## config.mk

```make
export PLATFORM = ihp-sg13g2
export DESIGN_NAME = reg_dump_unit
export DESIGN_NICKNAME = d
export VERILOG_FILES = /design/src/rtl/reg_dump_unit_pkg.sv /design/src/rtl/reg_dump_unit.sv
export SDC_FILE = /design/constraint.sdc
export NUM_CORES = 1
export LEC_CHECK = 0
export ABC_AREA = 0
export ABC_CLOCK_PERIOD_IN_PS = 1290
export BUFFER_PORTS_ARGS = -buffer_cell sg13g2_buf_4
export CAP_MARGIN = 30
export CORE_MARGIN = 24
export CORE_UTILIZATION = 46
export CTS_CLUSTER_SIZE = 6
export DETAILED_ROUTE_END_ITERATION = 10
export MAX_ROUTING_LAYER = Metal4
export PLACE_DENSITY = 0.84
export SYNTH_ARGS = -nofsm -noshare
export SYNTH_HDL_FRONTEND = slang
export SYNTH_SLANG_ARGS = --single-unit
```

## constraint.sdc

```tcl
create_clock -name clk -period 1.29 [get_ports clk]
set_input_delay 0.258 -clock clk [delete_from_list [all_inputs] [get_ports clk]]
set_output_delay 0.258 -clock clk [all_outputs]
set_load 0.02 [all_outputs]
```

## src/rtl/reg_dump_unit_pkg.sv

```systemverilog
// Shared types and sizing for the register-file dump engine.
package reg_dump_unit_pkg;

  localparam int DUMP_BITS = 64;
  localparam int DUMP_N    = 32;
  localparam int DUMP_IW   = $clog2(DUMP_N);

  typedef enum logic [1:0] {
    DUMP_IDLE   = 2'd0,
    DUMP_STREAM = 2'd1,
    DUMP_DRAIN  = 2'd2
  } dump_state_t;

endpackage

```

## src/rtl/reg_dump_unit.sv

```systemverilog
// Debug readout engine: walks every register-file entry through a spare
// read port and streams (index, value) pairs on a valid/ready interface.
//
// state       | meaning
// ------------+--------------------------------------------------------------
// DUMP_IDLE   | waiting for dump_req (ignored during the dump_done cycle)
// DUMP_STREAM | fetching entries 0..N-1, one per accepted/empty output slot
// DUMP_DRAIN  | all entries fetched, holding the last pair until accepted
module reg_dump_unit
  import reg_dump_unit_pkg::*;
#(
  parameter int Bits = DUMP_BITS,
  parameter int N    = DUMP_N,
  localparam int IW  = $clog2(N)
) (
  input  logic            clk,
  input  logic            rst,
  input  logic            dump_req,
  output logic            dump_busy,
  output logic            dump_done,
  output logic [IW-1:0]   rf_raddr,
  input  logic [Bits-1:0] rf_rdata,
  output logic            dout_valid,
  input  logic            dout_ready,
  output logic [IW-1:0]   dout_idx,
  output logic [Bits-1:0] dout_data,
  output logic            dout_last
);

  localparam logic [IW:0] CNT_N    = (IW+1)'(N);
  localparam logic [IW:0] CNT_LAST = (IW+1)'(N - 1);

  dump_state_t     r_state;
  logic [IW:0]     r_cnt;
  logic            r_busy;
  logic            r_done;
  logic            r_valid;
  logic [IW-1:0]   r_idx;
  logic [Bits-1:0] r_data;
  logic            r_last;

  logic w_hs;
  logic w_load;

  // The output register may be refilled when empty or when its pair is
  // being accepted this edge, so a single stage sustains one pair per cycle.
  assign w_hs   = r_valid && dout_ready;
  assign w_load = (r_state == DUMP_STREAM) && (r_cnt < CNT_N) && (!r_valid || dout_ready);

  // Read address only points at the register file while fetching.
  assign rf_raddr = (r_state == DUMP_STREAM) ? r_cnt[IW-1:0] : '0;

  // Sequencer FSM with registered outputs.
  always_ff @(posedge clk or negedge rst) begin
    if (!rst) begin
      r_state <= DUMP_IDLE;
      r_cnt   <= '0;
      r_busy  <= 1'b0;
      r_done  <= 1'b0;
      r_valid <= 1'b0;
      r_idx   <= '0;
      r_data  <= '0;
      r_last  <= 1'b0;
    end else begin
      r_done <= 1'b0;
      case (r_state)
        DUMP_IDLE: begin
          if (dump_req && !r_done) begin
            r_state <= DUMP_STREAM;
            r_busy  <= 1'b1;
            r_cnt   <= '0;
          end
        end
        DUMP_STREAM: begin
          if (w_load) begin
            r_data  <= rf_rdata;
            r_idx   <= r_cnt[IW-1:0];
            r_last  <= (r_cnt == CNT_LAST);
            r_valid <= 1'b1;
            r_cnt   <= r_cnt + 1'b1;
            if (r_cnt == CNT_LAST) begin
              r_state <= DUMP_DRAIN;
            end
          end else if (w_hs) begin
            r_valid <= 1'b0;
          end
        end
        DUMP_DRAIN: begin
          if (w_hs) begin
            r_valid <= 1'b0;
            r_state <= DUMP_IDLE;
            r_busy  <= 1'b0;
            r_done  <= 1'b1;
          end
        end
        default: begin
          r_state <= DUMP_IDLE;
          r_busy  <= 1'b0;
          r_valid <= 1'b0;
        end
      endcase
    end
  end

  assign dump_busy  = r_busy;
  assign dump_done  = r_done;
  assign dout_valid = r_valid;
  assign dout_idx   = r_idx;
  assign dout_data  = r_data;
  assign dout_last  = r_last;

endmodule

```

# Word-level counts from Yosys, hierarchy flattened
# Cells that the tools add are included.
[word_totals]
n_memories = 0
ram_bits = 0
inputBits = 68
output_inout_bits = 78
regBits = 81
latchBits = 0
wordCells = 48
mem_bits_ro = 0
[op_classes]
n_shift = 0
mul = 0
eq_ne = 7
reduce_logical = 13
magnitude_cmp = 1
n_addsub = 1
mux = 17
n_bitwise = 1
div_mod_pow = 0
[ops]
columns = ["cell", "n"]
rows = [
  ["2-to-1 mux 6 bit", 2],
  ["one-hot mux 6 bit (2 select lines)", 1],
  ["2-to-1 mux 2 bit", 4],
  ["adder 6 x 1 -> 6 bit, second input constant", 1],
  ["== test 6 x 5 -> 1 bit, second input constant", 1],
  ["< comparator 6 bit, second input constant", 1],
  ["2-to-1 mux 1 bit", 6],
  ["!= test 2 bit, second input constant", 3],
  ["one-hot mux 1 bit (3 select lines)", 2],
  ["one-hot mux 2 bit (3 select lines)", 1],
  ["AND reduction 3 bit", 2],
  ["2-to-1 mux 5 bit", 1],
  ["logical AND 1 bit", 4],
  ["AND reduction 4 bit", 1],
  ["== test 2 x 1 -> 1 bit, second input constant", 1],
  ["== test 2 bit, second input constant", 1],
  ["logical NOT 1 bit", 2],
  ["logical NOT 2 bit", 1],
  ["!= test 2 x 1 -> 1 bit, second input constant", 1],
  ["AND reduction 2 bit", 1],
  ["nonzero test 2 bit", 1],
  ["logical OR 1 bit", 1],
  ["NOT 1 bit", 1],
]

# Logic depth before layout (Yosys ltp)
# Gate-level depths: netlist (run 1).
[depth]
depth_word = 5
mapped_depth = 5

# Least setup slack after synthesis (run 1)
# Ideal clock, no wire load.
[synth_path]
path_type = "flip-flop to flip-flop"
from = "reg r_state[1]"
to = "reg r_data[0] (netlist: dout_data[0])"
synth_period_minus_slack_ns = 1.031
path_stages_with_launch = 6
arrival_ns = 0.909
required_ns = 1.168
setup_time_ns = 0.122
path_slack_ns = 0.259
cell_sequence = "dfrbpq_1 > nand2b_2 > nor3_1 > buf_4 > buf_8 > mux2_1"
[synth_between]
elab_chain_len = 4
[synth_lines]
columns = ["item", "line", "source"]
rows = [
  ["start, declared", "reg_dump_unit.sv:33", "dump_state_t r_state;"],
  ["start signal, assigned", "reg_dump_unit.sv:56", "r_state <= DUMP_IDLE;"],
  ["start signal, assigned", "reg_dump_unit.sv:69", "r_state <= DUMP_STREAM;"],
  ["start signal, assigned", "reg_dump_unit.sv:82", "r_state <= DUMP_DRAIN;"],
  ["== test 2 x 1 -> 1 bit (*)", "reg_dump_unit.sv:48, reg_dump_unit.sv:66", ""],
  ["logical AND 1 bit (2 in series)", "reg_dump_unit.sv:48", "assign w_load = (r_state == DUMP_STREAM) && (r_cnt < CNT_N) && (!r_valid || dout_ready);"],
  ["AND reduction 2 bit (no line) (*)", "--", ""],
  ["end signal, assigned", "reg_dump_unit.sv:76", "r_data <= rf_rdata;"],
  ["end, declared", "reg_dump_unit.sv:39", "logic [Bits-1:0] r_data;"],
]
# Mark *: on every way between the ends. The rest lies on a longest branch, timed or not.
# A chain may end at the register's enable or synchronous reset.

# Worst setup path after layout (run 1)
[layout_path]
from = "reg r_state[1]"
to = "out rf_raddr[0]"
[layout_between]
elab_chain_len = 2
[layout_lines]
columns = ["item", "line", "source"]
rows = [
  ["== test 2 x 1 -> 1 bit", "reg_dump_unit.sv:51", "assign rf_raddr = (r_state == DUMP_STREAM) ? r_cnt[IW-1:0] : '0;"],
  ["2-to-1 mux 5 bit", "reg_dump_unit.sv:51", ""],
  ["end, declared", "reg_dump_unit.sv:21", "output logic [IW-1:0] rf_raddr,"],
]
# No other way between the ends.

==> results.md, run 1 <==
- Hold buffers post-CTS: 0
- Syn Area/Cell: 28.7 um^2
- Share of layout cells above drive strength 1: 44.4%
- WL final: 13200 um
- Crit Path Max Fanout: 6
- Post-Syn Area: 5860 um^2
- Max-cap violations: 0
- Vias/cell: 5.38
- Pleak: 324 nW
- Clk network pwr share: 14.6%
- Internal: 8.30 mW
- Post-Synthesis Cells: 204
- Most common cell after layout, fill and taps aside: buf_4
- First drt pass iteration count: 4
- Power share of the combinational group: 36.1%
- Critical R2R Capture: dout_data[54]$_DFFE_PN0P_
- Hold WC Path Type: in -> reg
- Nets@finish: 463
- Post-DP HPWL: 10800 um
- Tot GR Track Use: 9.88%
- Clk buf depth: 2
- Register-to-register setup slack: 140 ps
- Worst Setup Start Kind: register
- Synthesis-to-layout area growth: 47.1%
- Final WS setup: 96.4 ps
- Sw Ratio: 25.2%
- PwrDens: 1290 nW/um^2
- Post-synthesis sequential area ratio: 67.8%
- Initial antenna violation count: 0
- Hold depth: 3
- F_max: 838 MHz
- Failing checks: max-fanout violations
- Worst Clk Skew: 2.63 ps
- VDD IR max: 0.0149 V
- Final Hold Vio Count: 0
- RR Startpoint: dout_valid$_DFFE_PN0N_
- H-tree levels: 4
- Hold slack: 96.0 ps
- RSZ-0062 raised after global routing: no
- Period utilization: 92.5%
- Clock Pin Slew Worst Setup and Hold Paths: 30 ps
- Core area: 12400 um^2
- Net Count, Synth: 272
- Largest net degree at the start of global routing: 17
- #FFs+latches synth: 81
- Total chip power: 11.1 mW
- I/O pin cnt: 146
- Critical path data arrival time: 940 ps
- Setup violations, final: 0
- Post-DR wirelength/cell: 32.4 um
- # Taps: 0
- Site row count: 29
- Commonest non-fill, non-tap cells in the layout: 146 x buf_4, 80 x dfrbpq_1, 70 x mux2_1, 23 x buf_1, 21 x buf_8
- YS warnings: 1
- Hold Path Origin: dout_ready
- Antenna viol nets, final: 0
- TritonCTS Buffers: 17
- Die span in y: 161 um
- GRT overflow: 0
- Dpl cells: 375
- Worst reg2reg path depth: 6
- Hold Path End: dump_done$_DFF_PN0_
- Crit path time final: 1190 ps
- Placer Congestion: 0.713
- CTS tree: built
- CP required: 1030 ps
- FILL cells: 510
- Non-filler cells, final: 408
- Skew-Pair Late Insertion Delay: 330 ps
- Via count: 2195
- Crit Path Category: reg -> out
- Vias in the first global route: 2542
- Outcome: finished with violations
- Die area: 25900 um^2
- Initial Utilization: 47.4%
- Library cells used by synthesis: 20
- Max-fanout violation count: 1
- ANT cells: 0
- Drc violations: 0
- Slew @ Worst Pin: 354 ps
- Placement Setup Slack: -107 ps
- DRT iter0 DRCs: 120
- Util after Layout: 69.7%
- Slew HR: 85.9%
- Port buffer count: 145
- Root Buffer: buf_4
- Die width: 161 um
- Setup crit end kind: output port
- Clock sink count: 81
- First-pass GRT wire length: 19700 um
- Net switching power: 2.79 mW
- Register share of total power: 49.3%
- Slew Limit Fails: 0
==> layer usage <==
| metal | wire length, um | global-route usage (%) |
|---|---|---|
| Metal3 | 5780 | 11.1 |
| Metal2 | 7370 | 18.2 |
| Metal5 | 0 | - |
| Metal4 | 48 | 0 |
==> worst max-delay path by stage <==
| stage | start | slack (ps) | depth (start not counted) | endpoint |
|---|---|---|---|---|
| detailed placement | dout_ready | -110 | 7 | dout_data[51]$_DFFE_PN0P_ |
| floorplan | r_state[1]$_DFFE_PN0P_ | 260 | 5 | dout_data[0]$_DFFE_PN0P_ |
| CTS | r_state[0]$_DFFE_PN0P_ | 20 | 4 | rf_raddr[2] |
| global placement | dout_ready | 70 | 6 | dout_data[9]$_DFFE_PN0P_ |
| global route | r_state[0]$_DFFE_PN0P_ | 20 | 4 | rf_raddr[2] |
| finish | r_state[1]$_DFFE_PN0P_ | 100 | 4 | rf_raddr[0] |
==> cell usage after synthesis <==
master / number / area share (%)
dfrbpq_1: 81 / 68
mux2_1: 70 / 22
nor2_1: 8 / 0.99
buf_8: 7 / 2.8
inv_1: 5 / 0.46
o21ai_1: 5 / 0.77
and2_1: 4 / 0.62
a21o_1: 3 / 0.65
nand2_1: 3 / 0.37
a21oi_1: 2 / 0.31
nand2b_1: 2 / 0.31
nor2b_1: 2 / 0.31
nor3_1: 2 / 0.31
nor4_1: 2 / 0.37
nor4_2: 2 / 0.74
xnor2_1: 2 / 0.50
buf_4: 1 / 0.25
mux2_2: 1 / 0.34
nand2b_2: 1 / 0.25
nand3_1: 1 / 0.15
==> area by class of cell <==
class / instances / area (um^2) / share of cell area [%]
Clock inverter: 15 / 81.6 / 0.948
Timing Repair Buffer: 180 / 2450 / 28.5
Clock buffer: 17 / 392 / 4.55
Inverter: 5 / 27.2 / 0.316
Sequential cell: 81 / 3970 / 46.1
Multi-Input combinational cell: 110 / 1690 / 19.6
==> through the flow <==
stage	setup TNS, ps	area (um^2)
finish	0	8610
global route	0	8610
detailed placement	-828	8100
global placement	0	8090
floorplan	0	5860
CTS	0	8580
==> critical path, cell delays in order, from the launching register on <==
cell and delay, ps:
dfrbpq_1 170, nand2b_2 110, buf_2 120, nor2_1 80, buf_4 120
==> sequential cells by signal, indices dropped and copies added, names as in the netlist <==
| register | cells |
|---|---|
| dump_done | 1 |
| dout_valid | 1 |
| dout_last | 1 |
| dout_idx | 5 |
| dump_busy | 1 |
| r_state | 2 |
| r_cnt | 6 |
| dout_data | 64 |
==> power by group through the flow <==
stage / combinational, mW / sequential, mW / clock [mW]
final: 4.00 / 5.47 / 1.63
after global routing: 4.28 / 5.59 / 1.76
after CTS: 4.06 / 5.48 / 1.65
after detailed placement: 4.02 / 5.51 / 0
after global placement: 3.95 / 5.48 / 0
after floorplan: 1.60 / 5.99 / 0
==> logic make-up after synthesis <==
family                    after synthesis  synth area share (%)
DFF                                    81                  67.8
muxes                                  71                  22.0
and+or+nand+nor                        27                  4.43
buffers and inverters                  13                  3.53
AOI/OAI and AO/OA                      10                  1.74
xor gates and xnor gates                2                 0.496
==> repair_timing <==
action	4_1_cts	5_1_grt
setup buffers	0	1
resized for setup	3	6
endpoints found under the setup margin	11	11
No activity file was read; power rests on OpenSTA's default activity.
==> inputs of run 2 (changes only) <==
--- a/config.mk
+++ b/config.mk
@@ -6,7 +6,7 @@
 export NUM_CORES = 1
 export LEC_CHECK = 0
 export ABC_AREA = 0
-export ABC_CLOCK_PERIOD_IN_PS = 1290
+export ABC_CLOCK_PERIOD_IN_PS = 1100
 export BUFFER_PORTS_ARGS = -buffer_cell sg13g2_buf_4
 export CAP_MARGIN = 30
 export CORE_MARGIN = 24
==> constraint.sdc (replaced) <==
create_clock -name clk -period 1.1 [get_ports clk]
set_input_delay 0.22 -clock clk [delete_from_list [all_inputs] [get_ports clk]]
set_output_delay 0.22 -clock clk [all_outputs]
set_load 0.02 [all_outputs]
==> run 2 against run 1 <==
Against the previous run:
- the flow finishes with violations (max-fanout violations, negative setup slack)
- register-to-register slack got worse by 140 ps
- cell area rose by 4.8%
- die area did not move
- combinational power rose by 32%
- sequential share of layout area fell by 2.1 points
- sequential cell count did not move
- via count rose by 4.3%
- wire length rose by 5.8%
- core utilization rose by 3.3 points
==> results.md, run 2 (same netlist as run 1, synthesis figures left out) <==
- Final Hold Vio Count: 0
- Worst Setup Start Kind: register
- Register share of total power: 47.1%
- Largest net degree at the start of global routing: 17
- Net switching power: 3.42 mW
- Root Buffer: buf_4
- VDD IR max: 0.0252 V
- Commonest non-fill, non-tap cells in the layout: 142 x buf_4, 80 x dfrbpq_1, 70 x mux2_1, 32 x buf_8, 23 x buf_1
- Crit path time final: 1170 ps
- # Taps: 0
- Skew-Pair Late Insertion Delay: 330 ps
- Max reg flops: 64
- Synthesis-to-layout area growth: 54.1%
- Nets@finish: 480
- CTS tree: built
- Hold depth: 2
- Clock Pin Slew Worst Setup and Hold Paths: 30 ps
- Max-cap violations: 0
- TritonCTS Buffers: 17
- Via count: 2289
- Placement Setup Slack: -9.23 ps
- Port buffer count: 145
- Worst Clk Skew: 2.02 ps
- Slew @ Worst Pin: 346 ps
- Placer Congestion: 0.710
- Setup crit end kind: output port
- Clock sink count: 81
- First drt pass iteration count: 4
- Period utilization: 107%
- Clk buf depth: 2
- I/O pin cnt: 146
- Critical path data arrival time: 950 ps
- Internal: 10.2 mW
- Setup violations, final: 5
- Die span in y: 161 um
- Post-DP HPWL: 11300 um
- Power share of the combinational group: 38.8%
- CP required: 880 ps
- Hold slack: 81.1 ps
- Register-to-register setup slack: 0 ps
- Vias in the first global route: 2542
- Outcome: finished with violations
- Vias/cell: 5.39
- Site row count: 29
- Worst reg2reg path depth: 7
- Post-DR wirelength/cell: 32.9 um
- WL final: 14000 um
- First-pass GRT wire length: 20200 um
- ANT cells: 0
- Failing checks: max-fanout violations, negative setup slack
- Initial Utilization: 47.4%
- Antenna viol nets, final: 0
- DRT iter0 DRCs: 110
- Critical R2R Capture: dout_data[15]$_DFFE_PN0P_
- Die width: 161 um
- Pleak: 307 nW
- Most common cell after layout, fill and taps aside: buf_4
- Share of layout cells above drive strength 1: 47.3%
- Max-fanout violation count: 1
- PwrDens: 1510 nW/um^2
- Crit Path Category: reg -> out
- Crit Path Max Fanout: 4
- Slew HR: 86.2%
- GRT overflow: 0
- FILL cells: 494
- Hold Path End: dout_data[2]$_DFFE_PN0P_
- Hold Path Origin: rf_rdata[2]
- F_max: 852 MHz
- Placed Area: 8270 um^2
- Hold WC Path Type: in -> reg
- H-tree levels: 4
- Hold buffers post-CTS: 0
- Drc violations: 0
- Sw Ratio: 25.1%
- Die area: 25900 um^2
- RR Startpoint: r_state[1]$_DFFE_PN0P_
- Fin area: 9020 um^2
- Core area: 12400 um^2
- Tot GR Track Use: 10.1%
- Final WS setup: -73.1 ps
- Initial antenna violation count: 0
- Final TNS setup: -242 ps
- Slew Limit Fails: 0
- CP startpoint: r_state[0]$_DFFE_PN0P_
- Clk network pwr share: 14.0%
- RSZ-0062 raised after global routing: yes
## run 2: cell types whose count changed in the layout (fill, tap and decap cells not counted), sizes merged
cell,before,now
buf,197,214
## run 2: worst max path at each step
stage	end	slack [ps]	depth (start not counted)
finish	rf_raddr[2]	-70	4
global route	rf_raddr[1]	-150	4
CTS	rf_raddr[2]	-70	4
detailed placement	dout_data[27]$_DFFE_PN0P_	-9	7
global placement	dout_data[11]$_DFFE_PN0P_	2	7
floorplan	dout_data[0]$_DFFE_PN0P_	70	5
## run 2: power by group through the flow
stage / registers (mW) / logic, mW / clock network, mW
floorplan: 7.03 / 1.88 / 0
global placement: 6.41 / 4.82 / 0
detailed placement: 6.44 / 4.91 / 0
CTS: 6.42 / 5.09 / 1.94
global route: 6.54 / 5.60 / 2.06
finish: 6.42 / 5.28 / 1.91
## run 2: cell type report
cell class                 count  area (um^2)  share of cell area (%)
sequential                    81         3970                    44.0
inverter                       5         27.2                   0.302
multi-input combinational    110         1700                    18.8
timing repair buffer         197         2850                    31.6
clock inverter                15         81.6                   0.905
clock buffer                  17          392                    4.34
## run 2: critical path, stage by stage, from the launching register on
cell	delay (ps)
dfrbpq_2	200
buf_8	70
nor2b_2	130
and2_1	130
buf_8	90
## run 2: stage by stage
| stage | total power, mW | cells | utilization, % |
|---|---|---|---|
| 3_5_place_dp | 11.3 | 384 | 66.9 |
| 2_1_floorplan | 8.91 | 204 | - |
| 6_report | 13.6 | 425 | 73.0 |
| 4_1_cts | 13.5 | 418 | 71.5 |
| 5_1_grt | 14.2 | 425 | 73.0 |
| 3_3_place_gp | 11.2 | 384 | 66.9 |
## run 2: repair_timing
item / in CTS / in global routing
hold endpoints to repair: 0 / 0
pin swaps: 1 / 3
setup endpoints to repair: 5 / 62
gates resized for setup: 14 / 17
setup buffers: 2 / 7
## run 2: metal layers
| metal | track usage, % | vias to the layer above | routed length, um |
|---|---|---|---|
| Metal5 | - | - | 0 |
| Metal4 | 0 | 0 | 100 |
| Metal3 | 11.1 | 28 | 5730 |
| Metal2 | 18.9 | 1048 | 8130 |
| Metal1 | - | 1213 | - |
==> inputs of run 3 (changes only) <==
--- a/config.mk
+++ b/config.mk
@@ -6,15 +6,18 @@
 export NUM_CORES = 1
 export LEC_CHECK = 0
 export ABC_AREA = 0
-export ABC_CLOCK_PERIOD_IN_PS = 1100
+export ABC_CLOCK_PERIOD_IN_PS = 1500
 export BUFFER_PORTS_ARGS = -buffer_cell sg13g2_buf_4
 export CAP_MARGIN = 30
+export CELL_PAD_IN_SITES_DETAIL_PLACEMENT = 0
+export CELL_PAD_IN_SITES_GLOBAL_PLACEMENT = 1
 export CORE_MARGIN = 24
-export CORE_UTILIZATION = 46
+export CORE_UTILIZATION = 43
 export CTS_CLUSTER_SIZE = 6
 export DETAILED_ROUTE_END_ITERATION = 10
 export MAX_ROUTING_LAYER = Metal4
-export PLACE_DENSITY = 0.84
+export PLACE_DENSITY = 0.93
+export SETUP_SLACK_MARGIN = 0.1
 export SYNTH_ARGS = -nofsm -noshare
 export SYNTH_HDL_FRONTEND = slang
 export SYNTH_SLANG_ARGS = --single-unit
==> constraint.sdc (replaced) <==
create_clock -name clk -period 1.5 [get_ports clk]
set_input_delay 0.3 -clock clk [delete_from_list [all_inputs] [get_ports clk]]
set_output_delay 0.3 -clock clk [all_outputs]
set_load 0.02 [all_outputs]
==> run 3 against run 2 <==
Against the previous run:
- the run ends with max-fanout violations unresolved
- critical path type is now reg -> reg
- clock skew rose by 2.5 ps
- core utilization fell by 8.9 points
- largest power group unchanged
- sequential power fell by 26%
- sequential cell count did not move
- via count fell by 9.5%
- power fell by 31%
- cell area fell by 6.0%
- global-route usage fell by 0.94 points
==> results.md, run 3 (same netlist as run 1, synthesis figures left out) <==
- Outcome: finished with violations
- Failing checks: max-fanout violations
- Non-filler cells, final: 402
- Via count: 2071
- Clock Pin Slew Worst Setup and Hold Paths: 40 ps
- Vias/cell: 5.15
- Post-DP HPWL: 11200 um
- DRT iter0 DRCs: 77
- Site row count: 30
- Vias in the first global route: 2368
- Placed Area: 8010 um^2
- Die area: 27100 um^2
- Clk buf depth: 2
- Worst Setup Start Kind: register
- Port buffer count: 145
- Die span in y: 165 um
- Slew HR: 85.4%
- Hold depth: 3
- Final Hold Vio Count: 0
- Clock sink count: 81
- Post-DR wirelength/cell: 32.8 um
- I/O pin cnt: 146
- CP most frequent cell: buf_2
- Util after Layout: 64.1%
- Antenna viol nets, final: 0
- Dpl cells: 370
- Routed wl Metal3: 5760 um
- # Taps: 0
- Worst reg2reg path depth: 6
- Critical path data arrival time: 1530 ps
- Slew @ Worst Pin: 367 ps
- Hold Path End: dump_done$_DFF_PN0_
- Commonest non-fill, non-tap cells in the layout: 146 x buf_4, 81 x dfrbpq_1, 70 x mux2_1, 20 x inv_1, 20 x buf_1
- Hold WC Path Type: in -> reg
- Crit Path Max Fanout: 8
- Max-cap violations: 0
- Share of layout cells above drive strength 1: 43.5%
- CP max-delay cell: dfrbpq_1
- Uppermost layer routed: Metal4
- F_max: 755 MHz
- CTS-repair resized insts: 1
- Drc violations: 0
- CP required: 1700 ps
- Nets@finish: 457
- Skew-Pair Late Insertion Delay: 320 ps
- RR Startpoint: r_state[1]$_DFFE_PN0P_
- Worst Clk Skew: 4.56 ps
- Most common cell after layout, fill and taps aside: buf_4
- Synthesis-to-layout area growth: 44.8%
- Max reg flops: 64
- First drt pass iteration count: 4
- ANT cells: 0
- Core area: 13200 um^2
- WL final: 13200 um
- PwrDens: 1110 nW/um^2
- Period utilization: 88.3%
- CP max stage delay: 230 ps
- Placement Setup Slack: 78.8 ps
- First-pass GRT wire length: 19100 um
- Initial antenna violation count: 0
- Pleak: 381 nW
- Postcts setup bufs: 0
- TritonCTS Buffers: 17
- Die width: 165 um
- Final WS setup: 175 ps
- Hold buffers post-CTS: 0
- Hold Path Origin: dout_ready
- RSZ-0062 raised after global routing: no
- Root Buffer: buf_4
- CTS tree: built
- CP Cell Sequence: nand2b_2 > nor3_1 > buf_2 > buf_2 > buf_2 > mux2_1
- Final TNS setup: 0 ps
- Fin area: 8480 um^2
- Metal4 wire length: 34 um
- Max-fanout violation count: 1
- Crit Path Category: reg -> reg
- Register-to-register setup slack: 180 ps
- Largest net degree at the start of global routing: 17
- Tot GR Track Use: 9.14%
- GRT overflow: 0
- Critical R2R Capture: dout_data[9]$_DFFE_PN0P_
- VDD IR max: 0.0322 V
- Crit path time final: 1320 ps
- Placer Congestion: 0.718
- Setup violations, final: 0
- Slew Limit Fails: 0
- Setup crit end kind: register
- Metal2 wire length: 7400 um
- Initial Utilization: 44.3%
- H-tree levels: 4
[run 3: metrics by stage]
step	total power, mW	hold WS [ps]
2_1_floorplan	6.53	306
3_3_place_gp	8.03	296
3_5_place_dp	8.12	294
4_1_cts	9.54	141
5_1_grt	9.86	122
6_report	9.43	152
[run 3: final cells by class]
type / instances / area, um^2
Clock buffer: 17 / 392
Clock inverter: 15 / 81.6
Fill cell: 592 / 4750
Inverter: 5 / 27.2
Multi-Input combinational cell: 110 / 1680
Sequential cell: 81 / 3970
Timing Repair Buffer: 174 / 2330
[run 3: how the worst max path moves through the flow]
| stage | from | to | slack, ps | cells after the start |
|---|---|---|---|---|
| global placement | dout_ready | dout_data[33]$_DFFE_PN0P_ | 210 | 6 |
| floorplan | r_state[1]$_DFFE_PN0P_ | dout_data[0]$_DFFE_PN0P_ | 470 | 5 |
| CTS | r_state[1]$_DFFE_PN0P_ | dout_data[8]$_DFFE_PN0P_ | 160 | 6 |
| global route | r_state[0]$_DFFE_PN0P_ | rf_raddr[1] | 100 | 3 |
| detailed placement | dout_ready | dout_data[9]$_DFFE_PN0P_ | 80 | 7 |
| finish | r_state[1]$_DFFE_PN0P_ | dout_data[9]$_DFFE_PN0P_ | 180 | 6 |
[run 3: metal layers]
metal,up-vias,global-route usage (%)
Metal5,-,-
Metal1,1167,-
Metal4,0,0
Metal2,901,16.8
Metal3,3,10.3
[run 3: critical path, delay by kind of cell, from the launching register on]
kind	cells	cell delay [ps]
multiplexers	1	190
buffers and inverters	3	440
AND/OR/NAND/NOR	2	350
flip-flops	1	230
[run 3: report_power, final]
group          switching, mW  internal, mW  total, mW
sequential             0.413          4.30       4.72
clock                  0.566         0.832       1.40
combinational           1.41          1.90       3.31
total                   2.39          7.03       9.43
